`src/rtl/priority_arbiter_if.sv`:
```
// Request/grant bundle between requesters (master) and the arbiter (slave).
interface priority_arbiter_if;
  localparam int unsigned N_REQ = 8;
  localparam int unsigned IDX_W = 3;

  logic             en;
  logic [N_REQ-1:0] req;
  logic [N_REQ-1:0] gnt;
  logic [IDX_W-1:0] gnt_id;
  logic             valid;

  modport master (output en, req, input gnt, gnt_id, valid);
  modport slave  (input en, req, output gnt, gnt_id, valid);
endinterface

```
`src/rtl/priority_arbiter.sv`:
```
// Registered 8-requester arbiter with hold-limit preemption.
// Bit 7 is the highest priority. Define ROUND_ROBIN_EN to rotate the search
// start from the last winner; leave it undefined for fixed priority 7 > ... > 0.
module priority_arbiter #(
  parameter int unsigned MAX_HOLD = 16
) (
  input  logic               clk,
  input  logic               rst_n,
  priority_arbiter_if.slave  bus
);
  localparam int unsigned N_REQ  = 8;
  localparam int unsigned IDX_W  = 3;
  localparam int unsigned HOLD_W = 8;
  localparam bit          PREEMPT_EN = (MAX_HOLD != 0);
  localparam logic [HOLD_W-1:0] HOLD_LAST =
    (MAX_HOLD == 0) ? '0 : HOLD_W'(MAX_HOLD - 1);

  typedef enum logic {IDLE, GRANT} state_t;

  state_t             state, state_nxt;
  logic [N_REQ-1:0]   gnt_q, gnt_nxt;
  logic [IDX_W-1:0]   id_q, id_nxt;
  logic               valid_q, valid_nxt;
  logic [HOLD_W-1:0]  hold_q, hold_nxt;
  logic [IDX_W-1:0]   last_q, last_nxt;

  logic               load;
  logic [IDX_W-1:0]   win;
  logic [IDX_W-1:0]   search_base;
  logic [N_REQ-1:0]   owner_bit;
  logic [N_REQ-1:0]   others;
  logic               found_all, found_oth;
  logic [IDX_W-1:0]   pick_all, pick_oth;
  logic               preempt;

  // Search starts at base-1 and descends with wraparound, ending at base.
  // With base 0 this is exactly fixed priority 7,6,...,0.
  function automatic logic [IDX_W:0] pick(input logic [N_REQ-1:0] cand,
                                          input logic [IDX_W-1:0] base);
    logic [IDX_W:0]   res;
    logic [IDX_W-1:0] idx;
    res = '0;
    for (int k = N_REQ; k >= 1; k--) begin
      idx = base - IDX_W'(k);
      if (cand[idx]) res = {1'b1, idx};
    end
    return res;
  endfunction

`ifdef ROUND_ROBIN_EN
  assign search_base = last_q;
`else
  assign search_base = '0;
`endif

  assign owner_bit = N_REQ'(1) << id_q;
  assign others    = bus.req & ~owner_bit;
  assign {found_all, pick_all} = pick(bus.req, search_base);
  assign {found_oth, pick_oth} = pick(others, search_base);
  assign preempt = PREEMPT_EN && (hold_q == HOLD_LAST) && found_oth;

  // State and registered outputs; synchronous active-low reset.
  always_ff @(posedge clk) begin
    if (!rst_n) begin
      state   <= IDLE;
      gnt_q   <= '0;
      id_q    <= '0;
      valid_q <= 1'b0;
      hold_q  <= '0;
      last_q  <= '0;
    end else begin
      state   <= state_nxt;
      gnt_q   <= gnt_nxt;
      id_q    <= id_nxt;
      valid_q <= valid_nxt;
      hold_q  <= hold_nxt;
      last_q  <= last_nxt;
    end
  end

  // Next state and the winner to load (if any).
  always_comb begin
    state_nxt = state;
    load      = 1'b0;
    win       = id_q;
    case (state)
      IDLE: begin
        if (bus.en && found_all) begin
          state_nxt = GRANT;
          load      = 1'b1;
          win       = pick_all;
        end
      end
      GRANT: begin
        if (!bus.en) begin
          state_nxt = IDLE;
        end else if (!bus.req[id_q]) begin
          if (found_oth) begin
            load = 1'b1;
            win  = pick_oth;
          end else begin
            state_nxt = IDLE;
          end
        end else if (preempt) begin
          load = 1'b1;
          win  = pick_oth;
        end
      end
      default: state_nxt = IDLE;
    endcase
  end

  // Next values of grant outputs, hold counter and last-grant pointer.
  always_comb begin
    gnt_nxt   = '0;
    id_nxt    = '0;
    valid_nxt = 1'b0;
    hold_nxt  = '0;
    last_nxt  = last_q;
    if (state_nxt == GRANT) begin
      gnt_nxt   = N_REQ'(1) << win;
      id_nxt    = win;
      valid_nxt = 1'b1;
      if (load) begin
        last_nxt = win;
      end else if (hold_q < HOLD_LAST) begin
        hold_nxt = hold_q + HOLD_W'(1);
      end else begin
        hold_nxt = hold_q;
      end
    end
  end

  assign bus.gnt    = gnt_q;
  assign bus.gnt_id = id_q;
  assign bus.valid  = valid_q;

  // The pointer always tracks the current owner while a grant is active.
  a_ptr_tracks_owner: assert property (@(posedge clk) disable iff (!rst_n)
    valid_q |-> (id_q == last_q));
endmodule

```
`src/flat_wrapper.sv`:
```
// flat-port wrapper written by rule: the top's interface ports become plain ports
module priority_arbiter_flat 
#(
  parameter int unsigned MAX_HOLD = 16
)
  (clk, rst_n, bus_en, bus_req, bus_gnt, bus_gnt_id, bus_valid);
  priority_arbiter_if bus_i ();
  input  logic clk;
  input  logic rst_n;
  input wire logic [$bits(bus_i.en)-1:0] bus_en;
  input wire logic [$bits(bus_i.req)-1:0] bus_req;
  output wire logic [$bits(bus_i.gnt)-1:0] bus_gnt;
  output wire logic [$bits(bus_i.gnt_id)-1:0] bus_gnt_id;
  output wire logic [$bits(bus_i.valid)-1:0] bus_valid;
  assign bus_i.en = bus_en;
  assign bus_i.req = bus_req;
  assign bus_gnt = bus_i.gnt;
  assign bus_gnt_id = bus_i.gnt_id;
  assign bus_valid = bus_i.valid;
  priority_arbiter #(.MAX_HOLD(MAX_HOLD)) u_core (.clk(clk), .rst_n(rst_n), .bus(bus_i));
endmodule
```
`config.mk`:
```
export PLATFORM = asap7
export DESIGN_NAME = priority_arbiter_flat
export DESIGN_NICKNAME = d
export VERILOG_FILES = /design/src/rtl/priority_arbiter_if.sv /design/src/rtl/priority_arbiter.sv /design/src/flat_wrapper.sv
export SDC_FILE = /design/constraint.sdc
export NUM_CORES = 1
export LEC_CHECK = 0
export ABC_AREA = 1
export BUFFER_PORTS_ARGS = -buffer_cell BUFx3_ASAP7_75t_R
export CAP_MARGIN = 20
export CORE_ASPECT_RATIO = 0.5
export CORE_MARGIN = 1
export CORE_UTILIZATION = 58
export CORNER = TC
export CTS_CLUSTER_SIZE = 30
export DETAILED_ROUTE_END_ITERATION = 8
export PLACE_DENSITY = 0.85
export SYNTH_ARGS = -nofsm -noshare
export SYNTH_HDL_FRONTEND = slang
export SYNTH_SLANG_ARGS = --single-unit
```
`constraint.sdc`:
```
# times in ps, capacitances in fF
create_clock -name clk -period 408 [get_ports clk]
set_clock_uncertainty 5 [all_clocks]
set_input_delay 81.6 -clock clk [delete_from_list [all_inputs] [get_ports clk]]
set_output_delay 81.6 -clock clk [all_outputs]
set_load 5 [all_outputs]
```
* Word-level counts from Yosys, hierarchy flattened
Cells that the tools add are included.
Storage, ports and cells: register bits after elaboration 21
Cells by class: $add $sub $neg 1, order comparisons 2, eq/ne operators 1, shift operators 2, mux-type cells 34, bitwise logic cells 5, reduce and logical (&&, ||, !) cells 4
Operators by type and width (count):
- 2-to-1 mux 4 bit | 16
- << shifter 1 x 3 -> 8 bit, first input constant | 2
- 2-to-1 mux 3 bit | 5
- 2-to-1 mux 1 bit | 9
- adder 8 x 1 -> 8 bit, second input constant | 1
- AND 8 bit | 1
- equality test 8 x 4 -> 1 bit, second input constant | 1
- less-than comparator 8 x 4 -> 1 bit, second input constant | 1
- inverter 8 bit | 1
- one-hot mux 3 bit (2 select lines) | 1
- less-than comparator 3 x 4 -> 1 bit, second input constant | 1
- one-hot mux 1 bit (2 select lines) | 2
- binary-select mux 1 bit (select 3 bit) | 1
- inverter 1 bit | 3
- OR reduction 3 bit | 1
- logical AND 1 bit | 2
- AND reduction 2 bit | 1

* Longest topological paths before layout
Gate-level depths: netlist of run 1.
depth after elaboration 17, depth in mapped cells 13, mapped depth without buffers 12

* Least setup slack after synthesis of run 1
No wires, ideal clock.
path type reg2reg, from register u_core.id_q[1], in the netlist u_core.bus.gnt_id[1], to register u_core.gnt_q[5], in the netlist u_core.bus.gnt[5], setup time 20.7 ps, data arrival time 316.7 ps, data required time 382.3 ps, setup slack 65.6 ps, cell stages (with the launch flop) 14, period minus slack after synthesis 342.4 ps, cells stage by stage DFFHQNx1 > BUFx6f > INVx4 > NOR2x1 > AOI21x1 > NOR2x1 > NAND2x1 > OAI21x1 > NOR2x1 > NAND2x1 > NAND2x1 > NAND2x1 > NAND2x1 > NOR2x1
Between the ends: cells in the longest elaborated chain, start to end 17, elaborated cells between the ends (all ways) 26, classes of those cells shift: 2; mux: 20; bitwise: 2; reduce/logical: 2
RTL lines:
- from (decl) | line priority_arbiter.sv:22 | logic [IDX_W-1:0] id_q, id_nxt;
- from (signal assigned) | line priority_arbiter.sv:74 | id_q <= id_nxt;
- << shifter 1 x 3 -> 8 bit | line priority_arbiter.sv:56 | assign owner_bit = N_REQ'(1) << id_q;
- inverter 8 bit | line priority_arbiter.sv:57 | assign others = bus.req & ~owner_bit;
- AND 8 bit | line priority_arbiter.sv:57
- 2-to-1 mux 4 bit (8 in a row) | line priority_arbiter.sv:45 | if (cand[idx]) res = {1'b1, idx};
- logical AND 1 bit | line priority_arbiter.sv:60 | assign preempt = PREEMPT_EN && (hold_q == HOLD_LAST) && found_oth;
- 2-to-1 mux 3 bit | line priority_arbiter.sv:104 | end else if (preempt) begin
- 2-to-1 mux 3 bit | line priority_arbiter.sv:97 | end else if (!bus.req[id_q]) begin
- 2-to-1 mux 3 bit | line priority_arbiter.sv:95 | if (!bus.en) begin
- one-hot mux 3 bit (2 select lines) | line priority_arbiter.sv:86 | case (state)
- << shifter 1 x 3 -> 8 bit | line priority_arbiter.sv:121 | gnt_nxt = N_REQ'(1) << win;
- to (signal assigned) | line priority_arbiter.sv:73 | gnt_q <= gnt_nxt;
- to (decl) | line priority_arbiter.sv:21 | logic [N_REQ-1:0] gnt_q, gnt_nxt;
Parallel ways exist; a longest one is shown, timed or not. The select of a mux whose other input is x is not followed. A chain may end at the register's enable or synchronous reset.

* Final worst setup path of run 1
from register u_core.id_q[1], in the netlist u_core.bus.gnt_id[1], to register u_core.gnt_q[7], in the netlist u_core.bus.gnt[7]
Same word-level chain as after synthesis.

==> flow_metrics.tcl, run 1 <==
set metrics [dict create \
    status "finished clean" \
    required_ps 438 \
    path_clk_slew_ps 36 \
    drtIter0Drc 29 \
    nets 241 \
    hp-class "reg2reg" \
    max_freq_mhz 2585 \
    cts_max_level 1 \
    switching_share 0.4215 \
    insertion_delay_ps 47 \
    finalSetupViolations 0 \
    grt_max_degree 14 \
    final_max_slew_viol_count 0 \
    dieHeight_um 6.446 \
    wirelength_um 377 \
    cp_max_fo 9 \
    overflow 0 \
    final_cell_mix "INVx1, NAND2x1, NOR2x1, BUFx3, AOI21x1" \
    coreArea_um2 38.26 \
    cts_tree "built" \
    dieArea_um2 70.21 \
    netlist_instances 203 \
    synth_nets 214 \
    seq_power_share 0.408 \
    yosys.cell_types.count 24 \
    crit_type "reg2reg" \
    reg2reg_setup_slack_ps 21 \
    ctsHoldBuffers 0 \
    rsz0062_at_grt "no" \
    dp.final_hpwl_um 320.1 \
    die_width_um 10.89 \
    clock-sinks 20 \
    yosysWarnings 1 \
    pwr_density_cell_nw_per_um2 6123 \
    routabilityCongestion 0.5147 \
    syn_area_um2 22.93 \
    area_delta_synth_final_pct 13.03 \
    p_comb_frac 0.419 \
    vdd_drop_max_uv 1681 \
    antenna_cells 0 \
    setup_slack_ps 21.09 \
    synth.avg_cell_area_um2 0.1130 \
    ctsResizeCount 0 \
    fill_cells 215 \
    postCtsSetupBuffers 0 \
    clkPwrFrac 0.173 \
    numCtsBuffers 3 \
    first_global_vias 1528 \
    wl_per_cell_um 1.444 \
    p_leak_nw 21.28 \
    timing.rr.start "u_core.bus.gnt_id[1]$_SDFF_PN0_" \
    cts_max_path_buffers 2 \
    drt-pass1-iter-count 2 \
    ant_nets 0 \
    grt_pass1_wl_um 648 \
    register_area_um2 5.832 \
    drc 0 \
    row_count 16 \
    vias 1589 \
    finalCritPeriodShare 0.9483 \
    period_needed_ps 386.9 \
    finalPower_mw 0.1587 \
    netSwitchingPower_mw 0.06690 \
    vias_per_cell 6.088 \
    maxCapViolCount 0 \
    drive_gt1_frac 0.2358 \
    fin_tns_setup_ps 0 \
    startpoint_type "register" \
    worst_slew_pin_slew_ps 96.23 \
    finalHoldViolations 0 \
    ys_ff_latch 20 \
    numPortBuffers 22 \
    cts_root_buf "BUFx2" \
    cp-end-kind "register" \
    min-delay-start "u_core.hold_q[4]$_SDFFE_PP0N_" \
    final_common_cell "INVx1" \
    initial_core_util 0.5995 \
    p_int_mw 0.09181 \
    io_pins 23 \
    multiInputGateArea_um2 14.41 \
    dpl_worst_slack_ps 25.29 \
    crit_start "u_core.bus.gnt_id[1]$_SDFF_PN0_" \
    grt_usage 0.06999 \
    max_slew_margin 0.6993 \
    seq_area_frac_synth 0.2543 \
    arrival_ps 417 \
]
## flip-flops by register name, summed over array words and instances (netlist names)
| signal | flops |
|---|---|
| u_core.bus.gnt_id | 3 |
| u_core.bus.valid | 1 |
| u_core.hold_q | 8 |
| u_core.bus.gnt | 8 |
## through the flow
stage / utilization / cell area (um2) / cells / hold slack, ps
final: 0.6776 / 25.92 / 261 / 47.65
after global routing: 0.6776 / 25.92 / 261 / 50.25
after CTS: 0.6776 / 25.92 / 261 / 48.21
after detailed placement: 0.6700 / 25.63 / 257 / 48.97
after global placement: 0.6700 / 25.63 / 257 / 48.99
after floorplan: - / 22.93 / 203 / 46.46
## power by group through the flow
stage | sequential, mW | clock, mW | combinational, mW
after detailed placement | 0.0673 | 0 | 0.0666
final | 0.0647 | 0.0275 | 0.0665
after CTS | 0.0647 | 0.0277 | 0.0667
after floorplan | 0.0649 | 0 | 0.0580
after global routing | 0.0649 | 0.0293 | 0.0696
after global placement | 0.0673 | 0 | 0.0660
## cell families (layout without fill, tap and decap cells)
| logic type | after synthesis | after routing | share of synthesized area |
|---|---|---|---|
| buffers and inverters | 45 | 71 | 0.1176 |
| XOR/XNOR | 1 | 1 | 0.006993 |
| AO/OA/AOI/OAI | 53 | 53 | 0.2651 |
| flip-flops | 20 | 20 | 0.2543 |
| AND/OR/NAND/NOR | 84 | 84 | 0.3560 |
## final cells by class
class	instances	share of cell area
Multi-Input combinational cell	138	0.5557
Sequential cell	20	0.2250
Timing Repair Buffer	27	0.09336
Inverter	40	0.07874
Tap cell	32	0.03600
Clock buffer	3	0.008436
Clock inverter	1	0.002812
## layer usage
| layer | GRT usage | routed length (um) |
|---|---|---|
| M4 | 0.01410 | 28 |
| M2 | 0.1597 | 152 |
| M7 | 0 | 0 |
| M5 | 0.02488 | 13 |
| M6 | 0 | 0 |
| M3 | 0.1405 | 182 |
## worst max-delay path, cell delays in order (launching register included)
cell      delay (ps)
DFFHQNx1          95
INVx4             31
NOR2x1            24
AOI21x1           18
NOR2x1            18
NAND2x1           15
OAI21x1           50
NOR2x1            33
NAND2x1           22
NAND2x1           12
NAND2x1           19
NAND2x1           18
NOR2x1            13
## cell usage after synthesis, drive strengths merged
master,n,area share
DFFHQN,20,0.25
INV,40,0.089
OAI21,21,0.11
NAND2,32,0.13
AOI211,1,0.0076
NOR3,3,0.021
NAND3,4,0.028
OA21,1,0.0045
XOR2,1,0.0070
AO21,5,0.019
AND3,5,0.019
BUF,5,0.029
AOI21,25,0.13
OR3,1,0.0038
AND4,1,0.0045
NOR2,31,0.13
AND2,7,0.027
## path summary, 6_finish.rpt
| check | to | cells after the start |
|---|---|---|
| worst max-delay path | u_core.bus.gnt[7]$_SDFF_PN0_ | 12 |
| worst max register to register | u_core.bus.gnt[7]$_SDFF_PN0_ | 12 |
| worst min-delay path | u_core.hold_q[4]$_SDFFE_PP0N_ | 1 |
| worst min register to register | u_core.hold_q[4]$_SDFFE_PP0N_ | 1 |
(Power assumes the default switching activity.)
==> run 2: changes to the inputs <==
--- a/config.mk
+++ b/config.mk
@@ -10,11 +10,11 @@
 export CAP_MARGIN = 20
 export CORE_ASPECT_RATIO = 0.5
 export CORE_MARGIN = 1
-export CORE_UTILIZATION = 58
+export CORE_UTILIZATION = 52
 export CORNER = TC
 export CTS_CLUSTER_SIZE = 30
 export DETAILED_ROUTE_END_ITERATION = 8
-export PLACE_DENSITY = 0.85
+export PLACE_DENSITY = 0.81
 export SYNTH_ARGS = -nofsm -noshare
 export SYNTH_HDL_FRONTEND = slang
 export SYNTH_SLANG_ARGS = --single-unit
==> constraint.sdc (replaced) <==
# times in ps, capacitances in fF
create_clock -name clk -period 310 [get_ports clk]
set_clock_uncertainty 5 [all_clocks]
set_input_delay 62 -clock clk [delete_from_list [all_inputs] [get_ports clk]]
set_output_delay 62 -clock clk [all_outputs]
set_load 5 [all_outputs]
==> flow_metrics.tcl, run 2 (synthesis gave the netlist of run 1 again) <==
set metrics [dict create \
    vias_per_cell 5.892 \
    first_global_vias 1791 \
    coreArea_um2 42.88 \
    period_needed_ps 338.3 \
    min_path_cells 3 \
    hold_end "u_core.bus.valid$_SDFF_PN0_" \
    clock-sinks 20 \
    dpl_worst_slack_ps -26.36 \
    final_max_slew_viol_count 0 \
    grt_max_degree 13 \
    die_width_um 11.39 \
    drive_gt1_frac 0.3713 \
    dieArea_um2 76.27 \
    r2r_cells 13 \
    numCtsBuffers 3 \
    dieHeight_um 6.696 \
    min-delay-start "rst_n" \
    required_ps 348 \
    numPortBuffers 22 \
    m4_length_um 38 \
    cts_root_buf "BUFx2" \
    ctsHoldBuffers 0 \
    timing.rr.start "u_core.bus.gnt_id[0]$_SDFF_PN0_" \
    m3_length_um 228 \
    status "complete, but fails checks" \
    drtIter0Drc 22 \
    path_clk_slew_ps 41 \
    hp-class "in2reg" \
    drt-pass1-iter-count 3 \
    nets 284 \
    vdd_drop_max_uv 2274 \
    cts_tree "built" \
    finalHoldViolations 0 \
    grt_pass1_wl_um 775 \
    io_pins 23 \
    wl_per_cell_um 1.454 \
    vias 1803 \
    dp.final_hpwl_um 378.1 \
    cp_max_fo 7 \
    finalCritPeriodShare 1.091 \
    maxCapViolCount 0 \
    violations "negative setup slack" \
    setup_slack_ps -28.32 \
    rr_endpoint "u_core.bus.gnt[6]$_SDFF_PN0_" \
    wirelength_um 445 \
    topRoutingLayerUsed "M5" \
    startpoint_type "register" \
    whs_ps 25.12 \
    area_delta_synth_final_pct 33.44 \
    antenna_cells 0 \
    p_leak_nw 28.67 \
    final_common_cell "BUFx3" \
    reg2reg_setup_slack_ps -28 \
    drc 0 \
    ant_nets 0 \
    final_cell_mix "BUFx3, INVx1, NAND2x1, NOR2x1, AOI21x1" \
    row_count 17 \
    fin_area_um2 30.60 \
    rsz0062_at_grt "yes" \
    crit_type "reg2reg" \
    cp-end-kind "register" \
    place_area_um2 29.20 \
    arrival_ps 376 \
    routabilityCongestion 0.5108 \
    finalSetupViolations 19 \
    drt-m2-wl_um 168 \
    max_slew_margin 0.7547 \
    max_freq_mhz 2956 \
    cts_max_path_buffers 2 \
    pwr_density_cell_nw_per_um2 7765 \
    grt_usage 0.08045 \
    overflow 0 \
    cts_max_level 1 \
    insertion_delay_ps 50 \
    initial_core_util 0.5348 \
    worst_slew_pin_slew_ps 78.51 \
]
run 2: layer usage:
layer	global-route usage	vias up
M7	0	-
M6	0	0
M5	0.01544	0
M4	0.02386	13
M3	0.1746	75
M2	0.1744	945
M1	-	770
run 2: worst max path at each step:
stage,startpoint,to,slack [ps],depth (start not counted)
CTS,u_core.bus.gnt_id[0]$_SDFF_PN0_,u_core.bus.gnt[6]$_SDFF_PN0_,-27,13
global placement,u_core.bus.gnt_id[0]$_SDFF_PN0_,u_core.bus.gnt[4]$_SDFF_PN0_,-19,13
detailed placement,u_core.bus.gnt_id[0]$_SDFF_PN0_,u_core.bus.gnt[5]$_SDFF_PN0_,-26,13
finish,u_core.bus.gnt_id[0]$_SDFF_PN0_,u_core.bus.gnt[6]$_SDFF_PN0_,-28,13
global route,u_core.bus.gnt_id[0]$_SDFF_PN0_,u_core.bus.gnt[6]$_SDFF_PN0_,-39,13
floorplan,u_core.bus.gnt_id[2]$_SDFF_PN0_,u_core.bus.gnt[4]$_SDFF_PN0_,-29,13
run 2: power by group:
| group | total [mW] | internal [mW] | leakage (nW) | switching, mW |
|---|---|---|---|---|
| Combinational | 0.119 | 0.0497 | 24.0 | 0.0688 |
| Clock | 0.0369 | 0.0114 | 0.281 | 0.0255 |
| Sequential | 0.0822 | 0.0807 | 4.42 | 0.00142 |
| Total | 0.238 | 0.142 | 28.7 | 0.0957 |
run 2: final cells by class:
cell class / count / area (um2)
multi-input cells: 138 / 14.58
clock buffers: 3 / 0.2187
inverters: 40 / 2.143
clock inverters: 1 / 0.07290
repair buffers: 70 / 6.765
fillers: 199 / 12.28
flip-flops and latches: 20 / 5.832
well taps: 34 / 0.9914
run 2: what timing repair did:
item,CTS,global route
pin swaps,15,22
gates resized for setup,4,4
setup endpoints to repair,19,19
setup buffers,5,3
run 2: worst max-delay path: stages, from the launching register on:
cell	delay [ps]
DFFHQNx1	61
BUFx6f	29
BUFx3	24
NAND2x1	15
AOI21x1	13
OAI21x1	19
AOI21x1	21
BUFx6f	23
NOR2x2	13
AOI21x1	14
NAND2x1	22
INVx1	13
OAI21x1	34
NOR2x1	22
run 2: metrics by stage:
step | setup TNS, ps | cells | power, mW | util
after floorplan | -404.5 | 203 | 0.1625 | -
after global placement | -163.2 | 294 | 0.1964 | 0.6811
after detailed placement | -269.6 | 294 | 0.1976 | 0.6811
after CTS | -290.1 | 303 | 0.2359 | 0.7052
after global routing | -542.2 | 306 | 0.2454 | 0.7137
final | -281.3 | 306 | 0.2376 | 0.7137
==> run 3: changes to the inputs <==
--- a/config.mk
+++ b/config.mk
@@ -12,9 +12,11 @@
 export CORE_MARGIN = 1
 export CORE_UTILIZATION = 52
 export CORNER = TC
+export CTS_CLUSTER_DIAMETER = 5
 export CTS_CLUSTER_SIZE = 30
 export DETAILED_ROUTE_END_ITERATION = 8
 export PLACE_DENSITY = 0.81
+export RECOVER_POWER = 25
 export SYNTH_ARGS = -nofsm -noshare
 export SYNTH_HDL_FRONTEND = slang
 export SYNTH_SLANG_ARGS = --single-unit
==> flow_metrics.tcl, run 3 (synthesis gave the netlist of run 1 again) <==
set metrics [dict create \
    row_count 17 \
    final_cell_mix "BUFx3, INVx1, NAND2x1, NOR2x1, AOI21x1" \
    grt_max_degree 13 \
    numCtsBuffers 3 \
    cts_max_level 1 \
    rsz0062_at_grt "yes" \
    routabilityCongestion 0.5108 \
    finalSetupViolations 19 \
    finalHoldViolations 0 \
    wirelength_um 445 \
    pwr_density_cell_nw_per_um2 7770 \
    drt-pass1-iter-count 3 \
    drc 0 \
    dp.final_hpwl_um 378.1 \
    period_needed_ps 338.3 \
    max_freq_mhz 2956 \
    coreArea_um2 42.88 \
    antenna_cells 0 \
    drtIter0Drc 22 \
    die_width_um 11.39 \
    finalCritPeriodShare 1.091 \
    dieArea_um2 76.27 \
    min_path_cells 3 \
    clock-sinks 20 \
    cts_tree "built" \
    grt_usage 0.08045 \
    final_max_slew_viol_count 0 \
    first_global_vias 1791 \
    insertion_delay_ps 50 \
    whs_ps 25.12 \
    hp-class "in2reg" \
    cts_max_path_buffers 2 \
    m4_length_um 38 \
    reg2reg_setup_slack_ps -28 \
    vias_per_cell 5.892 \
    fin_tns_setup_ps -281.3 \
    worst_slew_pin_slew_ps 78.51 \
    vias 1803 \
    io_pins 23 \
    register_area_um2 5.832 \
    status "complete, but fails checks" \
    area_delta_synth_final_pct 33.25 \
    cts_root_buf "BUFx2" \
    numPortBuffers 22 \
    crit_start "u_core.bus.gnt_id[0]$_SDFF_PN0_" \
    final_common_cell "BUFx3" \
    nets 284 \
    arrival_ps 376 \
    cp_max_fo 7 \
    wl_per_cell_um 1.454 \
    min-delay-start "rst_n" \
    max_slew_margin 0.7547 \
    ant_nets 0 \
    m3_length_um 228 \
    crit_type "reg2reg" \
    drt-m2-wl_um 168 \
    maxCapViolCount 0 \
    finish.utilization 0.7127 \
    initial_core_util 0.5348 \
    dpl_worst_slack_ps -26.36 \
    r2r_cells 13 \
    multiInputGateArea_um2 14.58 \
    path_clk_slew_ps 41 \
    setup_slack_ps -28.32 \
    p_leak_nw 28.48 \
    fill_cells 197 \
    overflow 0 \
    grt_pass1_wl_um 775 \
    dieHeight_um 6.696 \
    timing.rr.start "u_core.bus.gnt_id[0]$_SDFF_PN0_" \
    drive_gt1_frac 0.3713 \
    cp-end-kind "register" \
    ctsHoldBuffers 0 \
    vdd_drop_max_uv 2274 \
    startpoint_type "register" \
    required_ps 348 \
    violations "negative setup slack" \
]
## run 3: final cells by class
type | instances | share of cell area
Multi-Input combinational cell | 138 | 0.4771
Timing Repair Buffer | 70 | 0.2199
Sequential cell | 20 | 0.1908
Inverter | 40 | 0.07013
Tap cell | 34 | 0.03244
Clock buffer | 3 | 0.007156
Clock inverter | 1 | 0.002385
## run 3: stage by stage
stage	std cells	power, mW	instance area (um2)
2_1_floorplan	203	0.1625	23.04
6_report	306	0.2375	30.56
4_1_cts	303	0.2359	30.24
5_1_grt	306	0.2452	30.56
3_5_place_dp	294	0.1976	29.20
3_3_place_gp	294	0.1964	29.20
## run 3: timing repair
| action | in CTS | in global routing |
|---|---|---|
| hold endpoints to repair | 0 | 0 |
| endpoints found under the setup margin | 19 | 19 |
| resized for setup | 4 | 4 |
| cloned | 0 | 0 |
| pin swaps | 15 | 22 |
| setup buffers | 5 | 3 |
## run 3: worst paths after layout
check                                                      to
worst min-delay path              u_core.bus.valid$_SDFF_PN0_
worst max-delay path             u_core.bus.gnt[6]$_SDFF_PN0_
worst min register to register  u_core.hold_q[4]$_SDFFE_PP0N_
worst max register to register   u_core.bus.gnt[6]$_SDFF_PN0_
## run 3: worst max-delay path: stages, from the launching register on
cell      delay, ps
DFFHQNx1         61
BUFx6f           29
BUFx3            24
NAND2x1          15
AOI21x1          13
OAI21x1          19
AOI21x1          21
BUFx6f           23
NOR2x2           13
AOI21x1          14
NAND2x1          22
INVx1            13
OAI21x1          34
NOR2x1           22
## run 3: report_power, final
part,switching (mW),internal [mW],total [mW]
clock,0.0255,0.0114,0.0369
combinational,0.0688,0.0496,0.118
sequential,0.00142,0.0807,0.0822
## run 3: metal layers
metal / share of wire / global-route usage
M7: 0 / 0
M6: 0 / 0
M5: 0.020 / 0.01544
M4: 0.085 / 0.02386
M3: 0.51 / 0.1746
M2: 0.38 / 0.1744
